### src/rtl/logic_unit_arbiter_if.sv
// Request/response bundle between two requesters and the shared
// logic unit arbiter.
interface logic_unit_arbiter_if #(
    parameter int DATA_W = 32
);
    logic              req_valid_0;
    logic              req_ready_0;
    logic [1:0]        req_op_0;
    logic [DATA_W-1:0] req_a_0;
    logic [DATA_W-1:0] req_b_0;

    logic              req_valid_1;
    logic              req_ready_1;
    logic [1:0]        req_op_1;
    logic [DATA_W-1:0] req_a_1;
    logic [DATA_W-1:0] req_b_1;

    logic              resp_valid_0;
    logic              resp_ready_0;
    logic              resp_valid_1;
    logic              resp_ready_1;
    logic [DATA_W-1:0] resp_data;
    logic              resp_zero;

    modport master (
        output req_valid_0, req_op_0, req_a_0, req_b_0,
        output req_valid_1, req_op_1, req_a_1, req_b_1,
        input  req_ready_0, req_ready_1,
        output resp_ready_0, resp_ready_1,
        input  resp_valid_0, resp_valid_1,
        input  resp_data, resp_zero
    );

    modport slave (
        input  req_valid_0, req_op_0, req_a_0, req_b_0,
        input  req_valid_1, req_op_1, req_a_1, req_b_1,
        output req_ready_0, req_ready_1,
        input  resp_ready_0, resp_ready_1,
        output resp_valid_0, resp_valid_1,
        output resp_data, resp_zero
    );
endinterface

### src/rtl/logic_unit_arbiter.sv
// Round-robin arbiter sharing one bitwise logic unit between two
// requesters; result is held until the owning requester takes it.
module logic_unit_arbiter #(
    parameter int DATA_W = 32,
    parameter int CNT_W  = 16
) (
    input  logic                 clk,
    input  logic                 rst_n,
    logic_unit_arbiter_if.slave  bus,
    output logic                 busy,
    output logic [CNT_W-1:0]     ops_done
);
    typedef enum logic [1:0] {
        IDLE = 2'd0,
        EXEC = 2'd1,
        RESP = 2'd2
    } state_t;

    state_t            state;
    state_t            state_nxt;
    logic              last_grant;
    logic              owner;
    logic [1:0]        op_q;
    logic [DATA_W-1:0] a_q;
    logic [DATA_W-1:0] b_q;
    logic [DATA_W-1:0] res_q;
    logic              zero_q;
    logic [DATA_W-1:0] f;
    logic              gnt0;
    logic              gnt1;
    logic              rdy0;
    logic              rdy1;
    logic              rv0;
    logic              rv1;
    logic              acc;
    logic              rsp_hs;

    // Tie goes to the requester that did not win last time.
    always_comb begin
        gnt1 = bus.req_valid_1 & (~bus.req_valid_0 | ~last_grant);
        gnt0 = bus.req_valid_0 & ~gnt1;
    end

    // Next state and handshake outputs.
    always_comb begin
        state_nxt = state;
        rdy0      = 1'b0;
        rdy1      = 1'b0;
        rv0       = 1'b0;
        rv1       = 1'b0;
        acc       = 1'b0;
        rsp_hs    = 1'b0;
        unique case (state)
            IDLE: begin
                rdy0 = gnt0;
                rdy1 = gnt1;
                acc  = gnt0 | gnt1;
                if (acc) state_nxt = EXEC;
            end
            EXEC: state_nxt = RESP;
            RESP: begin
                rv0    = ~owner;
                rv1    = owner;
                rsp_hs = owner ? bus.resp_ready_1
                               : bus.resp_ready_0;
                if (rsp_hs) state_nxt = IDLE;
            end
            default: state_nxt = IDLE;
        endcase
    end

    // The logic unit itself, fed from the operation register.
    always_comb begin
        f = '0;
        unique case (op_q)
            2'b00: f = a_q & b_q;
            2'b01: f = a_q | b_q;
            2'b10: f = a_q ^ b_q;
            2'b11: f = ~(a_q | b_q);
        endcase
    end

    // State register.
    always_ff @(posedge clk or negedge rst_n) begin
        if (!rst_n) state <= IDLE;
        else        state <= state_nxt;
    end

    // Latch the granted operation and remember the winner.
    always_ff @(posedge clk or negedge rst_n) begin
        if (!rst_n) begin
            op_q       <= '0;
            a_q        <= '0;
            b_q        <= '0;
            owner      <= 1'b0;
            last_grant <= 1'b1;
        end else if (acc) begin
            op_q       <= gnt1 ? bus.req_op_1 : bus.req_op_0;
            a_q        <= gnt1 ? bus.req_a_1 : bus.req_a_0;
            b_q        <= gnt1 ? bus.req_b_1 : bus.req_b_0;
            owner      <= gnt1;
            last_grant <= gnt1;
        end
    end

    // Registered execute step; result persists after the response.
    always_ff @(posedge clk or negedge rst_n) begin
        if (!rst_n) begin
            res_q  <= '0;
            zero_q <= 1'b1;
        end else if (state == EXEC) begin
            res_q  <= f;
            zero_q <= (f == '0);
        end
    end

    // Count completed response handshakes, wrapping naturally.
    always_ff @(posedge clk or negedge rst_n) begin
        if (!rst_n)      ops_done <= '0;
        else if (rsp_hs) ops_done <= ops_done + 1'b1;
    end

    assign bus.req_ready_0  = rdy0;
    assign bus.req_ready_1  = rdy1;
    assign bus.resp_valid_0 = rv0;
    assign bus.resp_valid_1 = rv1;
    assign bus.resp_data    = res_q;
    assign bus.resp_zero    = zero_q;
    assign busy             = (state != IDLE);
endmodule

### src/flat_wrapper.sv
// flat-port wrapper written by rule: the top's interface ports become plain ports
module logic_unit_arbiter_flat 
#(
    parameter int DATA_W = 32,
    parameter int CNT_W  = 16
)
  (clk, rst_n, busy, ops_done, bus_req_valid_0, bus_req_op_0, bus_req_a_0, bus_req_b_0, bus_req_valid_1, bus_req_op_1, bus_req_a_1, bus_req_b_1, bus_req_ready_0, bus_req_ready_1, bus_resp_ready_0, bus_resp_ready_1, bus_resp_valid_0, bus_resp_valid_1, bus_resp_data, bus_resp_zero);
  logic_unit_arbiter_if #(.DATA_W(DATA_W)) bus_i ();
  input  logic clk;
  input  logic rst_n;
  output logic busy;
  output logic [CNT_W-1:0] ops_done;
  input wire logic [$bits(bus_i.req_valid_0)-1:0] bus_req_valid_0;
  input wire logic [$bits(bus_i.req_op_0)-1:0] bus_req_op_0;
  input wire logic [$bits(bus_i.req_a_0)-1:0] bus_req_a_0;
  input wire logic [$bits(bus_i.req_b_0)-1:0] bus_req_b_0;
  input wire logic [$bits(bus_i.req_valid_1)-1:0] bus_req_valid_1;
  input wire logic [$bits(bus_i.req_op_1)-1:0] bus_req_op_1;
  input wire logic [$bits(bus_i.req_a_1)-1:0] bus_req_a_1;
  input wire logic [$bits(bus_i.req_b_1)-1:0] bus_req_b_1;
  output wire logic [$bits(bus_i.req_ready_0)-1:0] bus_req_ready_0;
  output wire logic [$bits(bus_i.req_ready_1)-1:0] bus_req_ready_1;
  input wire logic [$bits(bus_i.resp_ready_0)-1:0] bus_resp_ready_0;
  input wire logic [$bits(bus_i.resp_ready_1)-1:0] bus_resp_ready_1;
  output wire logic [$bits(bus_i.resp_valid_0)-1:0] bus_resp_valid_0;
  output wire logic [$bits(bus_i.resp_valid_1)-1:0] bus_resp_valid_1;
  output wire logic [$bits(bus_i.resp_data)-1:0] bus_resp_data;
  output wire logic [$bits(bus_i.resp_zero)-1:0] bus_resp_zero;
  assign bus_i.req_valid_0 = bus_req_valid_0;
  assign bus_i.req_op_0 = bus_req_op_0;
  assign bus_i.req_a_0 = bus_req_a_0;
  assign bus_i.req_b_0 = bus_req_b_0;
  assign bus_i.req_valid_1 = bus_req_valid_1;
  assign bus_i.req_op_1 = bus_req_op_1;
  assign bus_i.req_a_1 = bus_req_a_1;
  assign bus_i.req_b_1 = bus_req_b_1;
  assign bus_req_ready_0 = bus_i.req_ready_0;
  assign bus_req_ready_1 = bus_i.req_ready_1;
  assign bus_i.resp_ready_0 = bus_resp_ready_0;
  assign bus_i.resp_ready_1 = bus_resp_ready_1;
  assign bus_resp_valid_0 = bus_i.resp_valid_0;
  assign bus_resp_valid_1 = bus_i.resp_valid_1;
  assign bus_resp_data = bus_i.resp_data;
  assign bus_resp_zero = bus_i.resp_zero;
  logic_unit_arbiter #(.DATA_W(DATA_W), .CNT_W(CNT_W)) u_core (.clk(clk), .rst_n(rst_n), .bus(bus_i), .busy(busy), .ops_done(ops_done));
endmodule
### config.mk
export PLATFORM = ihp-sg13g2
export DESIGN_NAME = logic_unit_arbiter_flat
export DESIGN_NICKNAME = d
export VERILOG_FILES = /design/src/rtl/logic_unit_arbiter_if.sv /design/src/rtl/logic_unit_arbiter.sv /design/src/flat_wrapper.sv
export SDC_FILE = /design/constraint.sdc
export NUM_CORES = 1
export LEC_CHECK = 0
export ABC_AREA = 1
export BUFFER_PORTS_ARGS = -buffer_cell sg13g2_buf_2
export CORE_ASPECT_RATIO = 0.5
export CORE_MARGIN = 20
export CORE_UTILIZATION = 55
export CTS_BUF_LIST = sg13g2_buf_4 sg13g2_buf_8
export CTS_CLUSTER_SIZE = 6
export DETAILED_ROUTE_END_ITERATION = 6
export PLACE_DENSITY_LB_ADDON = 0.3
export SLEW_MARGIN = 20
export SYNTH_ARGS = -nofsm -noshare
export SYNTH_HDL_FRONTEND = slang
export SYNTH_SLANG_ARGS = --single-unit
### constraint.sdc
create_clock -name clk -period 1.7 [get_ports clk]
set_input_delay 0.425 -clock clk [delete_from_list [all_inputs] [get_ports clk]]
set_output_delay 0.425 -clock clk [all_outputs]
set_load 0.005 [all_outputs]
## Yosys cells after proc, flatten, opt, wreduce, memory -nomap -nowiden

Cells that the tools add are included.

| word-level totals | value |
|---|---|
| flip-flop bits (word level) | 119 |
| bits in writable memories | 0 |
| bits in read-only memories | 0 |
| memories | 0 |
| bits in latches | 0 |
| output and inout bits | 54 |
| input bits | 138 |

| cells by class | value |
|---|---|
| $mul | 0 |
| shifts and indexed selects | 0 |
| bitwise logic cells | 12 |
| multiplexer cells | 14 |
| order comparisons | 0 |
| reduce and logical (&&, ||, !) cells | 5 |
| equal/unequal tests | 7 |
| divide/modulo/power cells | 0 |
| $add $sub $neg | 1 |

Operators by type and width:

| operator | number |
|---|---|
| $pmux 32 s4 | 1 |
| $mux 32 | 2 |
| $and 32x32->32 | 1 |
| $logic_not 32->1 | 1 |
| $not 32->32 | 1 |
| $or 32x32->32 | 1 |
| $xor 32x32->32 | 1 |
| $add 16x1->16 const B | 1 |
| $mux 1 | 7 |
| $eq 2x2->1 const B | 3 |
| $mux 2 | 3 |
| $pmux 2 s3 | 1 |
| $eq 2x1->1 const B | 2 |
| $logic_not 2->1 | 2 |
| $ne 2x1->1 const B | 2 |
| $not 1->1 | 4 |
| $and 1x1->1 | 2 |
| $or 1x1->1 | 2 |
| $reduce_and 2->1 | 1 |
| $reduce_bool 2->1 | 1 |

## Longest topological paths before layout

Gate-level depths: netlist of run 1.

| depth | value |
|---|---|
| depth after elaboration | 8 |
| gate-level depth with buffers | 12 |

## Least setup slack after synthesis of run 1

No wires, ideal clock.

| timing path | value |
|---|---|
| path kind | input to output |
| start point | in bus_req_valid_0 |
| end point | out bus_req_ready_0 |
| arrival time | 1047 ps |
| stages | 10 |
| slack | 228 ps |
| cells stage by stage | inv_1 > o21ai_1 > nor2_1 > buf_2 > inv_1 > nand2_2 > nand2_1 > buf_4 > inv_4 > buf_8 |

| on the way | value |
|---|---|
| longest elaborated chain between the ends | 6 |

RTL lines:

| item | RTL line | RTL |
|---|---|---|
| start, declared | flat_wrapper.sv:13 | `input wire logic [$bits(bus_i.req_valid_0)-1:0] bus_req_valid_0;` |
| $not 1->1 | logic_unit_arbiter.sv:40 | `gnt1 = bus.req_valid_1 & (~bus.req_valid_0 \| ~last_grant);` |
| $or 1x1->1 | logic_unit_arbiter.sv:40 |  |
| $and 1x1->1 | logic_unit_arbiter.sv:40 |  |
| $not 1->1 | logic_unit_arbiter.sv:41 | `gnt0 = bus.req_valid_0 & ~gnt1;` |
| $and 1x1->1 * | logic_unit_arbiter.sv:41 |  |
| $mux 1 * | logic_unit_arbiter.sv:53 | `unique case (state)` |
| end, declared | flat_wrapper.sv:21 | `output wire logic [$bits(bus_i.req_ready_0)-1:0] bus_req_ready_0;` |

Every way passes the cells marked *; elsewhere a longest branch is shown, timed or not.

## Worst setup path after layout of run 1

| timing path | value |
|---|---|
| start point | reg u_core.state[0] |
| end point | out bus_req_ready_0 |

| on the way | value |
|---|---|
| longest elaborated chain between the ends | 2 |

RTL lines:

| item | RTL line | RTL |
|---|---|---|
| start, declared | logic_unit_arbiter.sv:19 | `state_t state;` |
| start signal, assigned | logic_unit_arbiter.sv:86 | `else state <= state_nxt;` |
| $logic_not 2->1 | logic_unit_arbiter.sv:53 |  |
| $mux 1 | logic_unit_arbiter.sv:53 |  |

No other way between the ends.

==> results.tsv, run 1 <==
stage	metric	value	unit
status	outcome	finished with violations	
status	violated checks	max-fanout violations	
synthesis	main flop type after synthesis	dfrbpq_1	
floorplanning	num ports	192	
timing	Slew Viols, Final	0	
critical_path	Reg2Reg Setup Slack	0.28	ns
synthesis	Synth Register Bits	119	
synthesis	XOR/XNOR share of the synthesized area	5.72	%
floorplanning	Starting Density	57.1	%
clocking	CTS tree	built	
critical_path	nature of the critical path startpoint	flop	
timing	final hold vios	0	
timing	period utilization	94.5	%
floorplanning	Die Ht	142	µm
drt	antenna viol nets, final	0	
critical_path	Critical Path RT	1.27	ns
layout	share of layout cells above drive strength 1	25.9	%
synthesis	Net Count, Synth	908	
global_routing	Total Routing Usage GR	10.4	%
synthesis	simple-gate share of the synthesized area	29.4	%
layout	n_diodes	0	
flow_run	Max Cap Viol	0	
floorplanning	Tap Cells	0	
clocking	Clk Latency, worst-skew pair	0.30	ns
placement	DP HPWL	21.4	mm
timing	fmax	0.623	GHz
critical_path	crit path from	u_core.state[0]	
global_routing	GR Layer Usage Metal2	27.7	%
floorplanning	die area	34600	µm²
power_and_ir_drop	Lkg Pwr	0.443	µW
global_routing	vias in the first global route	6009	
critical_path	Critical Path End Type	output port	
synthesis	post-synthesis compound-gate area fraction	7.74	%
drt	first drt pass iteration count	5	
floorplanning	FP Rows	26	
timing	max-fanout violation count	1	
critical_path	critical path data arrival time	1.18	ns
drt	via count	5973	
critical_path	crit path capture	bus_req_ready_0	
hold_path	Hold Path Class	reg -> reg	
clocking	clock root cell	buf_8	
critical_path	worst-path fanout max	5	
clocking	clock sink count	119	
power_and_ir_drop	worst vdd ir	13900	µV
global_routing	grt Metal3 use	14.9	%
global_routing	GR peak layer	Metal2	
power_and_ir_drop	PD cells	926	nW/µm²
timing	clock skew	0.00706	ns
clocking	clock-pin slew on the worst setup and hold paths	0.02	ns
timing	final setup vio count	0	
synthesis	synthesized area per cell	14.8	µm²
timing	Rel. slew slack	90.2	%
timing	hold_ws	0.277	ns
placement	# port buffers	191	
layout	Area Overhead vs Synth	28.2	%
clocking	CTS Buf Count	49	
synthesis	top-area cell type share of the netlist area	51.1	%
placement	DP Cell Count	1003	
global_routing	Metal4 usage	0.429	%
floorplanning	core area	20000	µm²
synthesis	Synth area leaders	dfrbpq_1 (51%), nand2_1 (15%), a21oi_1 (5.8%)	
layout	final net count	1192	
synthesis	largest family of logic cells by synthesized area	simple AND/OR/NAND/NOR gates	
critical_path	RR Startpoint	u_core.op_q[1]	
synthesis	synth warn	1	
critical_path	worst flop-to-flop path endpoint	u_core.bus.resp_zero	
synthesis	Mapped Area	11400	µm²
clocking	setup bufs post-CTS	0	
clocking	H-tree levels	5	
global_routing	initial antenna violation count	0	
timing	measured slew at the worst slew-check pin	0.245	ns
clocking	Resized Gates After CTS	0	
critical_path	Reg2Reg Depth	10	
synthesis	post-synthesis sequential area ratio	51.1	%
global_routing	pin count of the biggest net entering global routing	17	
global_routing	first-pass GRT wire length	40.9	mm
synthesis	mux cell area share after synthesis	0.318	%
synthesis	count of cell types in the netlist	27	
placement	placer congestion estimate	0.533	
drt	residual DRC count	0	
clocking	CTS max path bufs	3	
timing	minimum clock period	1.61	ns
drt	1st-iter DRT viols	362	
critical_path	Setup CP Type	reg -> out	
synthesis	most frequent cells after synthesis	nand2_1 (237), dfrbpq_1 (119), nor2_1 (79)	
drt	routed wire length	26.9	mm
layout	Layout Cells excl Fill	1061	
drt	DR vias/cell	5.63	
layout	Filler Cells Inserted	922	
floorplanning	Die W	244	µm
synthesis	most frequent cell after synthesis	nand2_1	
drt	routed len/inst	25.4	µm
synthesis	Synth area leader	dfrbpq_1	
global_routing	grt total ovfl	0	
synthesis	Cells after Synth	770	
clocking	Post-CTS Hold Fix Bufs	0	
timing	Setup TNS	0	ns
==> how the worst min path moves through the flow <==
stage                         from                   to  slack (ns)  depth (start not counted)
2_1_floorplan  u_core.ops_done[15]  u_core.ops_done[15]        0.27                          1
3_3_place_gp   u_core.ops_done[15]  u_core.ops_done[15]        0.27                          1
3_5_place_dp   u_core.ops_done[15]  u_core.ops_done[15]        0.28                          1
4_1_cts        u_core.ops_done[15]  u_core.ops_done[15]        0.28                          1
5_1_grt            bus_req_a_0[29]       u_core.a_q[29]        0.29                          3
6_report       u_core.ops_done[15]  u_core.ops_done[15]        0.28                          1
==> worst max-delay path, stage by stage (launching register included) <==
cell      delay [ns]
dfrbpq_1        0.20
nor2_1          0.12
inv_1           0.09
nor2_2          0.11
inv_1           0.08
nand2_2         0.06
nand2_2         0.08
inv_4           0.06
buf_2           0.09
==> flip-flops by register name, indices dropped and copies added (netlist names) <==
name                  count
u_core.ops_done          16
u_core.b_q               32
u_core.a_q               32
u_core.bus.resp_zero      1
u_core.bus.resp_data     32
u_core.last_grant         1
u_core.op_q               2
u_core.state              2
u_core.owner              1
==> where the power goes <==
part	internal [µW]	switching (µW)
clock network	2120	1000
logic	1830	2450
registers	5560	593
total	9510	4040
==> stage by stage <==
stage                     setup slack, ns  util, %  power (µW)  area [µm²]
after floorplan                     0.228        -        8890       11400
after global placement              0.179     67.1       10200       13400
after detailed placement            0.127     67.1       10400       13400
after CTS                          0.0364     73.1       13600       14600
after global routing              -0.0222     73.1       14300       14600
final                              0.0943     73.1       13600       14600
==> metal layers <==
layer	share of wire (%)	routed length, µm
Metal2	56	15000
Metal3	39	10500
Metal4	4.9	1310
Metal5	0.30	81
==> cell type report <==
cell class	instances	area, µm²	area share [%]
Clock buffer	49	1160	7.90
Clock inverter	9	49.0	0.335
Inverter	38	214	1.46
Multi-Input combinational cell	571	4940	33.8
Sequential cell	119	5830	39.9
Timing Repair Buffer	275	2440	16.7
==> logic make-up after synthesis <==
family	Yosys count
simple gates	428
flops	119
compound gates	96
buf+inv	80
xor+xnor	45
mux	2
==> placed cells by master, fill, tap and decap left out <==
| master | instances |
|---|---|
| a21oi_1 | 73 |
| a22oi_1 | 7 |
| and2_1 | 3 |
| buf_1 | 60 |
| buf_2 | 210 |
| buf_4 | 2 |
| buf_8 | 52 |
| dfrbpq_1 | 119 |
| inv_1 | 45 |
| inv_2 | 1 |
| inv_4 | 1 |
| mux2_1 | 2 |
| nand2_1 | 236 |
| nand2_2 | 4 |
| nand2b_1 | 7 |
| nand3_1 | 73 |
| nand3b_1 | 1 |
| nand4_1 | 5 |
| nor2_1 | 78 |
| nor2_2 | 2 |
| nor2b_1 | 6 |
| nor3_1 | 10 |
| nor3_2 | 2 |
| nor4_2 | 1 |
| o21ai_1 | 16 |
| xnor2_1 | 34 |
| xor2_1 | 11 |
Note: power is estimated with default switching activity, not from simulation.
==> run 2: changes to the inputs <==
--- a/config.mk
+++ b/config.mk
@@ -9,7 +9,7 @@
 export BUFFER_PORTS_ARGS = -buffer_cell sg13g2_buf_2
 export CORE_ASPECT_RATIO = 0.5
 export CORE_MARGIN = 20
-export CORE_UTILIZATION = 55
+export CORE_UTILIZATION = 50
 export CTS_BUF_LIST = sg13g2_buf_4 sg13g2_buf_8
 export CTS_CLUSTER_SIZE = 6
 export DETAILED_ROUTE_END_ITERATION = 6
==> run 2 against run 1 <==
Against the previous run: the run still ends with max-fanout violations unresolved; combinational power fell by 2%; routed wire length shrank 3.8%; via count decreased by 2.3%; worst setup slack better by 0.086 ns; critical endpoint unchanged; largest cell class unchanged; largest power group unchanged.
==> results.tsv, run 2 (synthesis gave the netlist of run 1 again) <==
stage	metric	value	unit	change
floorplanning	Starting Density	52.5	%	was 57.1%
floorplanning	Die W	254	µm	was 244 µm
clocking	CTS tree	built		unchanged
layout	n_diodes	0		unchanged
clocking	clock sink count	119		unchanged
global_routing	vias in the first global route	5969		was 6,009
hold_path	hold depth	1		unchanged
power_and_ir_drop	worst vdd ir	17400	µV	was 13,900 µV
critical_path	nature of the critical path startpoint	flop		unchanged
global_routing	pin count of the biggest net entering global routing	17		unchanged
drt	antenna viol nets, final	0		unchanged
floorplanning	FP Rows	27		was 26
floorplanning	Die Ht	147	µm	was 142 µm
global_routing	first-pass GRT wire length	39.7	mm	was 40.9 mm
floorplanning	Tap Cells	0		unchanged
placement	dpl ws	0.0724	ns	was 0.127 ns
layout	commonest non-fill, non-tap cell in the layout	nand2_1		unchanged
global_routing	grt total ovfl	0		unchanged
timing	fmax	0.658	GHz	was 0.623 GHz
clocking	clock root cell	buf_8		unchanged
timing	Slew Viols, Final	0		unchanged
timing	final hold vios	0		unchanged
drt	routed len/inst	24.2	µm	was 25.4 µm
critical_path	Reg2Reg Depth	10		unchanged
placement	placer congestion estimate	0.529		was 0.533
layout	Layout Cells excl Fill	1071		was 1,061
status	violated checks	max-fanout violations		unchanged
global_routing	GR Layer Usage Metal2	23.9	%	was 27.7%
global_routing	Total Routing Usage GR	9.15	%	was 10.4%
layout	Filler Cells Inserted	1104		was 922
global_routing	GR peak layer	Metal2		unchanged
timing	RSZ-0062 raised after global routing	false		
critical_path	Critical Path End Type	output port		unchanged
timing	measured slew at the worst slew-check pin	0.254	ns	was 0.245 ns
timing	post-route setup slack	0.180	ns	was 0.0943 ns
clocking	Post-CTS Hold Fix Bufs	0		unchanged
critical_path	critical path data arrival time	1.10	ns	was 1.18 ns
critical_path	Critical Path RT	1.27	ns	about the same
clocking	CTS Buf Count	49		unchanged
critical_path	worst-path fanout max	7		was 5
placement	# port buffers	191		unchanged
drt	via count	5833		was 5,973
placement	DP Area	13500	µm²	was 13,400 µm²
clocking	Clk Latency, worst-skew pair	0.29	ns	was 0.30 ns
global_routing	grt Metal3 use	13.7	%	was 14.9%
layout	cell area after layout	14700	µm²	was 14,600 µm²
placement	DP HPWL	21.0	mm	was 21.4 mm
clocking	H-tree levels	5		unchanged
clocking	Resized Gates After CTS	0		unchanged
layout	final net count	1202		was 1,192
global_routing	Metal4 usage	0.201	%	was 0.429%
floorplanning	core area	21800	µm²	was 20,000 µm²
clocking	CTS max path bufs	3		unchanged
timing	Setup TNS	0	ns	unchanged
power_and_ir_drop	PD cells	916	nW/µm²	was 926 nW/µm²
critical_path	Setup CP Type	reg -> out		unchanged
timing	final setup vio count	0		unchanged
timing	minimum clock period	1.52	ns	was 1.61 ns
drt	first drt pass iteration count	5		unchanged
clocking	setup bufs post-CTS	0		unchanged
floorplanning	num ports	192		unchanged
drt	routed wire length	25.9	mm	was 26.9 mm
placement	DP Cell Count	1013		was 1,003
flow_run	Max Cap Viol	0		unchanged
status	outcome	finished with violations		unchanged
timing	period utilization	89.4	%	was 94.5%
drt	DR vias/cell	5.45		was 5.63
drt	residual DRC count	0		unchanged
drt	1st-iter DRT viols	315		was 362
floorplanning	die area	37200	µm²	was 34,600 µm²
clocking	clock-pin slew on the worst setup and hold paths	0.02	ns	about the same
layout	commonest cells after routing, fill and taps aside	nand2_1 (236), buf_2 (204), dfrbpq_1 (119)		was nand2_1 (236), buf_2 (210), dfrbpq_1 (119)
layout	Area Overhead vs Synth	28.6	%	was 28.2%
layout	share of layout cells above drive strength 1	24.9	%	was 25.9%
hold_path	Hold Path Class	reg -> reg		unchanged
global_routing	initial antenna violation count	0		unchanged
timing	Rel. slew slack	89.9	%	was 90.2%
power_and_ir_drop	Lkg Pwr	0.542	µW	was 0.443 µW
timing	clock skew	0.00476	ns	was 0.00706 ns
timing	max-fanout violation count	1		unchanged
[run 2: worst max-delay path, stage by stage, from the launching register on]
cell	delay (ns)
dfrbpq_1	0.21
nor2_2	0.08
inv_1	0.05
nor2_1	0.08
inv_1	0.07
nand2_2	0.06
nand2_2	0.08
inv_4	0.08
buf_2	0.09
[run 2: worst paths after layout]
check	endpoint	start	slack, ns
max in group asynchronous	u_core.op_q[1]	rst_n	0.70
min	u_core.ops_done[15]	u_core.ops_done[15]	0.29
max	bus_req_ready_0	u_core.state[0]	0.18
min in group asynchronous	u_core.bus.resp_data[31]	rst_n	0.51
min reg2reg	u_core.ops_done[15]	u_core.ops_done[15]	0.29
max reg2reg	u_core.bus.resp_zero	u_core.op_q[1]	0.26
[run 2: routing by layer]
layer   wire [µm]  up-vias
Metal3      10400       97
Metal2      14700     2552
Metal5         18        -
Metal1          -     3182
Metal4        754        2
[run 2: report_power, final]
group          total (µW)  internal, µW  switching, µW
Sequential           6150          5560            597
Combinational        4200          1830           2370
Clock                3080          2120            961
[run 2: final cells by class]
cell class              count  area [µm²]  area share [%]
inverters                  38         214            1.46
flip-flops and latches    119        5830            39.7
multi-input cells         571        4940            33.6
repair buffers            285        2490            17.0
clock buffers              49        1160            7.88
clock inverters             9        49.0           0.334
[run 2: per-stage QoR]
stage	power (µW)	hold slack (ns)	util, %
after floorplan	8890	0.268	-
after global routing	14200	0.292	67.5
after CTS	13500	0.291	67.4
after detailed placement	10400	0.284	61.9
after global placement	10200	0.270	61.9
final	13400	0.286	67.5
==> run 3: changes to the inputs <==
--- a/config.mk
+++ b/config.mk
@@ -7,9 +7,11 @@
 export LEC_CHECK = 0
 export ABC_AREA = 1
 export BUFFER_PORTS_ARGS = -buffer_cell sg13g2_buf_2
+export CELL_PAD_IN_SITES_DETAIL_PLACEMENT = 1
+export CELL_PAD_IN_SITES_GLOBAL_PLACEMENT = 1
 export CORE_ASPECT_RATIO = 0.5
 export CORE_MARGIN = 20
-export CORE_UTILIZATION = 50
+export CORE_UTILIZATION = 42
 export CTS_BUF_LIST = sg13g2_buf_4 sg13g2_buf_8
 export CTS_CLUSTER_SIZE = 6
 export DETAILED_ROUTE_END_ITERATION = 6
==> run 3 against run 2 <==
Against the previous run: the flow still finishes with violations (max-fanout violations); worst setup slack worse by 0.027 ns; sequential cell count stayed put; worst hold slack worse by 0.0063 ns; largest power group unchanged; non-clock buffer count is 3 lower; total power is 1.4% higher; sequential share of layout area is 0.079 points higher; largest cell class unchanged; clock skew is 0.0020 ns higher; fmax is 1.7% lower; clock power is 2% higher; routed wire length is 13% higher; count of clock-buffer cells in the layout stayed put.
==> results.tsv, run 3 (synthesis gave the netlist of run 1 again) <==
stage	metric	value	unit	change
status	outcome	finished with violations		unchanged
status	violated checks	max-fanout violations		unchanged
layout	Area Overhead vs Synth	28.3	%	was 28.6%
drt	WL Metal4	252	µm	was 754 µm
drt	Metal3 wire len	10.4	mm	about the same
layout	n_diodes	0		unchanged
layout	cell area after layout	14600	µm²	was 14,700 µm²
floorplanning	die area	42800	µm²	was 37,200 µm²
layout	share of layout cells above drive strength 1	24.8	%	was 24.9%
critical_path	Setup CP Type	reg -> out		unchanged
clocking	setup bufs post-CTS	0		unchanged
critical_path	Reg2Reg Setup Slack	0.23	ns	was 0.26 ns
flow_run	Max Cap Viol	0		unchanged
global_routing	first-pass GRT wire length	45.1	mm	was 39.7 mm
clocking	CTS Buf Count	49		unchanged
global_routing	vias in the first global route	6301		was 5,969
drt	antenna viol nets, final	0		unchanged
timing	fmax	0.647	GHz	was 0.658 GHz
critical_path	worst flop-to-flop path endpoint	u_core.bus.resp_zero		unchanged
clocking	clock root cell	buf_8		unchanged
timing	RSZ-0062 raised after global routing	false		unchanged
clocking	Clk Latency, worst-skew pair	0.30	ns	was 0.29 ns
drt	1st-iter DRT viols	248		was 315
critical_path	Critical Path RT	1.27	ns	about the same
placement	dpl ws	0.0873	ns	was 0.0724 ns
power_and_ir_drop	Lkg Pwr	0.717	µW	was 0.542 µW
drt	via count	5855		was 5,833
timing	final hold vios	0		unchanged
timing	Rel. slew slack	89.9	%	about the same
critical_path	critical path data arrival time	1.12	ns	was 1.10 ns
global_routing	initial antenna violation count	0		unchanged
timing	Slew Viols, Final	0		unchanged
clocking	clock sink count	119		unchanged
timing	max-fanout violation count	1		unchanged
drt	routed wire length	29.2	mm	was 25.9 mm
placement	placer congestion estimate	0.508		was 0.529
drt	first drt pass iteration count	5		unchanged
clocking	clock-pin slew on the worst setup and hold paths	0.02	ns	about the same
critical_path	Reg2Reg Depth	11		was 10
layout	commonest cells after routing, fill and taps aside	nand2_1 (236), buf_2 (201), dfrbpq_1 (119)		was nand2_1 (236), buf_2 (204), dfrbpq_1 (119)
global_routing	pin count of the biggest net entering global routing	17		unchanged
floorplanning	FP Rows	30		was 27
critical_path	crit path from	u_core.state[0]		unchanged
timing	Setup TNS	0	ns	unchanged
timing	period utilization	91.0	%	was 89.4%
placement	DP HPWL	23.8	mm	was 21.0 mm
floorplanning	core area	26400	µm²	was 21,800 µm²
floorplanning	num ports	192		unchanged
clocking	CTS tree	built		unchanged
global_routing	grt total ovfl	0		unchanged
floorplanning	Die Ht	157	µm	was 147 µm
floorplanning	Starting Density	43.2	%	was 52.5%
critical_path	worst-path fanout max	8		was 7
global_routing	Total Routing Usage GR	9.09	%	was 9.15%
power_and_ir_drop	PD cells	931	nW/µm²	was 916 nW/µm²
clocking	H-tree levels	5		unchanged
drt	DR vias/cell	5.48		was 5.45
clocking	CTS max path bufs	3		unchanged
timing	final setup vio count	0		unchanged
placement	DP Area	13400	µm²	was 13,500 µm²
timing	minimum clock period	1.55	ns	was 1.52 ns
drt	routed len/inst	27.4	µm	was 24.2 µm
layout	final net count	1199		was 1,202
placement	# port buffers	191		unchanged
floorplanning	Die W	273	µm	was 254 µm
drt	residual DRC count	0		unchanged
critical_path	crit path capture	bus_req_ready_0		unchanged
floorplanning	Tap Cells	0		unchanged
critical_path	RR Startpoint	u_core.op_q[1]		unchanged
power_and_ir_drop	worst vdd ir	12300	µV	was 17,400 µV
hold_path	Hold Path Class	reg -> reg		unchanged
power_and_ir_drop	Pwr Total	13600	µW	was 13,400 µW
layout	commonest non-fill, non-tap cell in the layout	nand2_1		unchanged
critical_path	Critical Path End Type	output port		unchanged
timing	measured slew at the worst slew-check pin	0.253	ns	was 0.254 ns
critical_path	nature of the critical path startpoint	flop		unchanged
drt	wl on Metal2	18.6	mm	was 14.7 mm
timing	clock skew	0.00675	ns	was 0.00476 ns
timing	post-route setup slack	0.153	ns	was 0.180 ns
-- run 3: power breakdown --
group          internal [µW]  switching [µW]
Combinational           1810            2500
Sequential              5560             621
Clock                   2120            1020
-- run 3: stage by stage --
stage / util [%] / std cells / hold slack (ns)
after floorplan: - / 770 / 0.268
after global placement: 50.8 / 1008 / 0.272
after detailed placement: 50.9 / 1010 / 0.275
after CTS: 55.4 / 1068 / 0.285
after global routing: 55.5 / 1068 / 0.284
final: 55.5 / 1068 / 0.280
-- run 3: area by class of cell --
class	count	area, µm²
clock inverters	9	49.0
flip-flops and latches	119	5830
repair buffers	282	2460
fillers	1849	11800
clock buffers	49	1160
inverters	38	214
multi-input cells	571	4940
-- run 3: per-layer routing --
layer   vias to the layer above  part of all wire (%)  track usage [%]
Metal5                        -                     0                0
Metal4                        0                  0.86                0
Metal3                       49                    36             12.0
Metal2                     2637                    64             26.0
Metal1                     3169                     -                -
-- run 3: timing repair --
action	CTS	global route
resized for setup	0	2
hold buffers	0	0
setup endpoints to repair	0	1
-- run 3: worst min-delay path by stage --
stage	from	to	slack, ns	depth (start not counted)
detailed placement	u_core.ops_done[15]	u_core.ops_done[15]	0.28	1
global placement	u_core.ops_done[15]	u_core.ops_done[15]	0.27	1
CTS	u_core.ops_done[15]	u_core.ops_done[15]	0.29	1
global route	bus_req_a_0[6]	u_core.a_q[6]	0.28	3
floorplan	u_core.ops_done[15]	u_core.ops_done[15]	0.27	1
finish	u_core.ops_done[15]	u_core.ops_done[15]	0.28	1
-- run 3: critical path, cell delays in order, from the launching register on --
cell      delay (ns)
dfrbpq_1        0.21
nor2_2          0.09
inv_1           0.05
nor2_1          0.08
inv_1           0.07
nand2_2         0.06
nand2_2         0.08
inv_4           0.07
buf_2           0.10
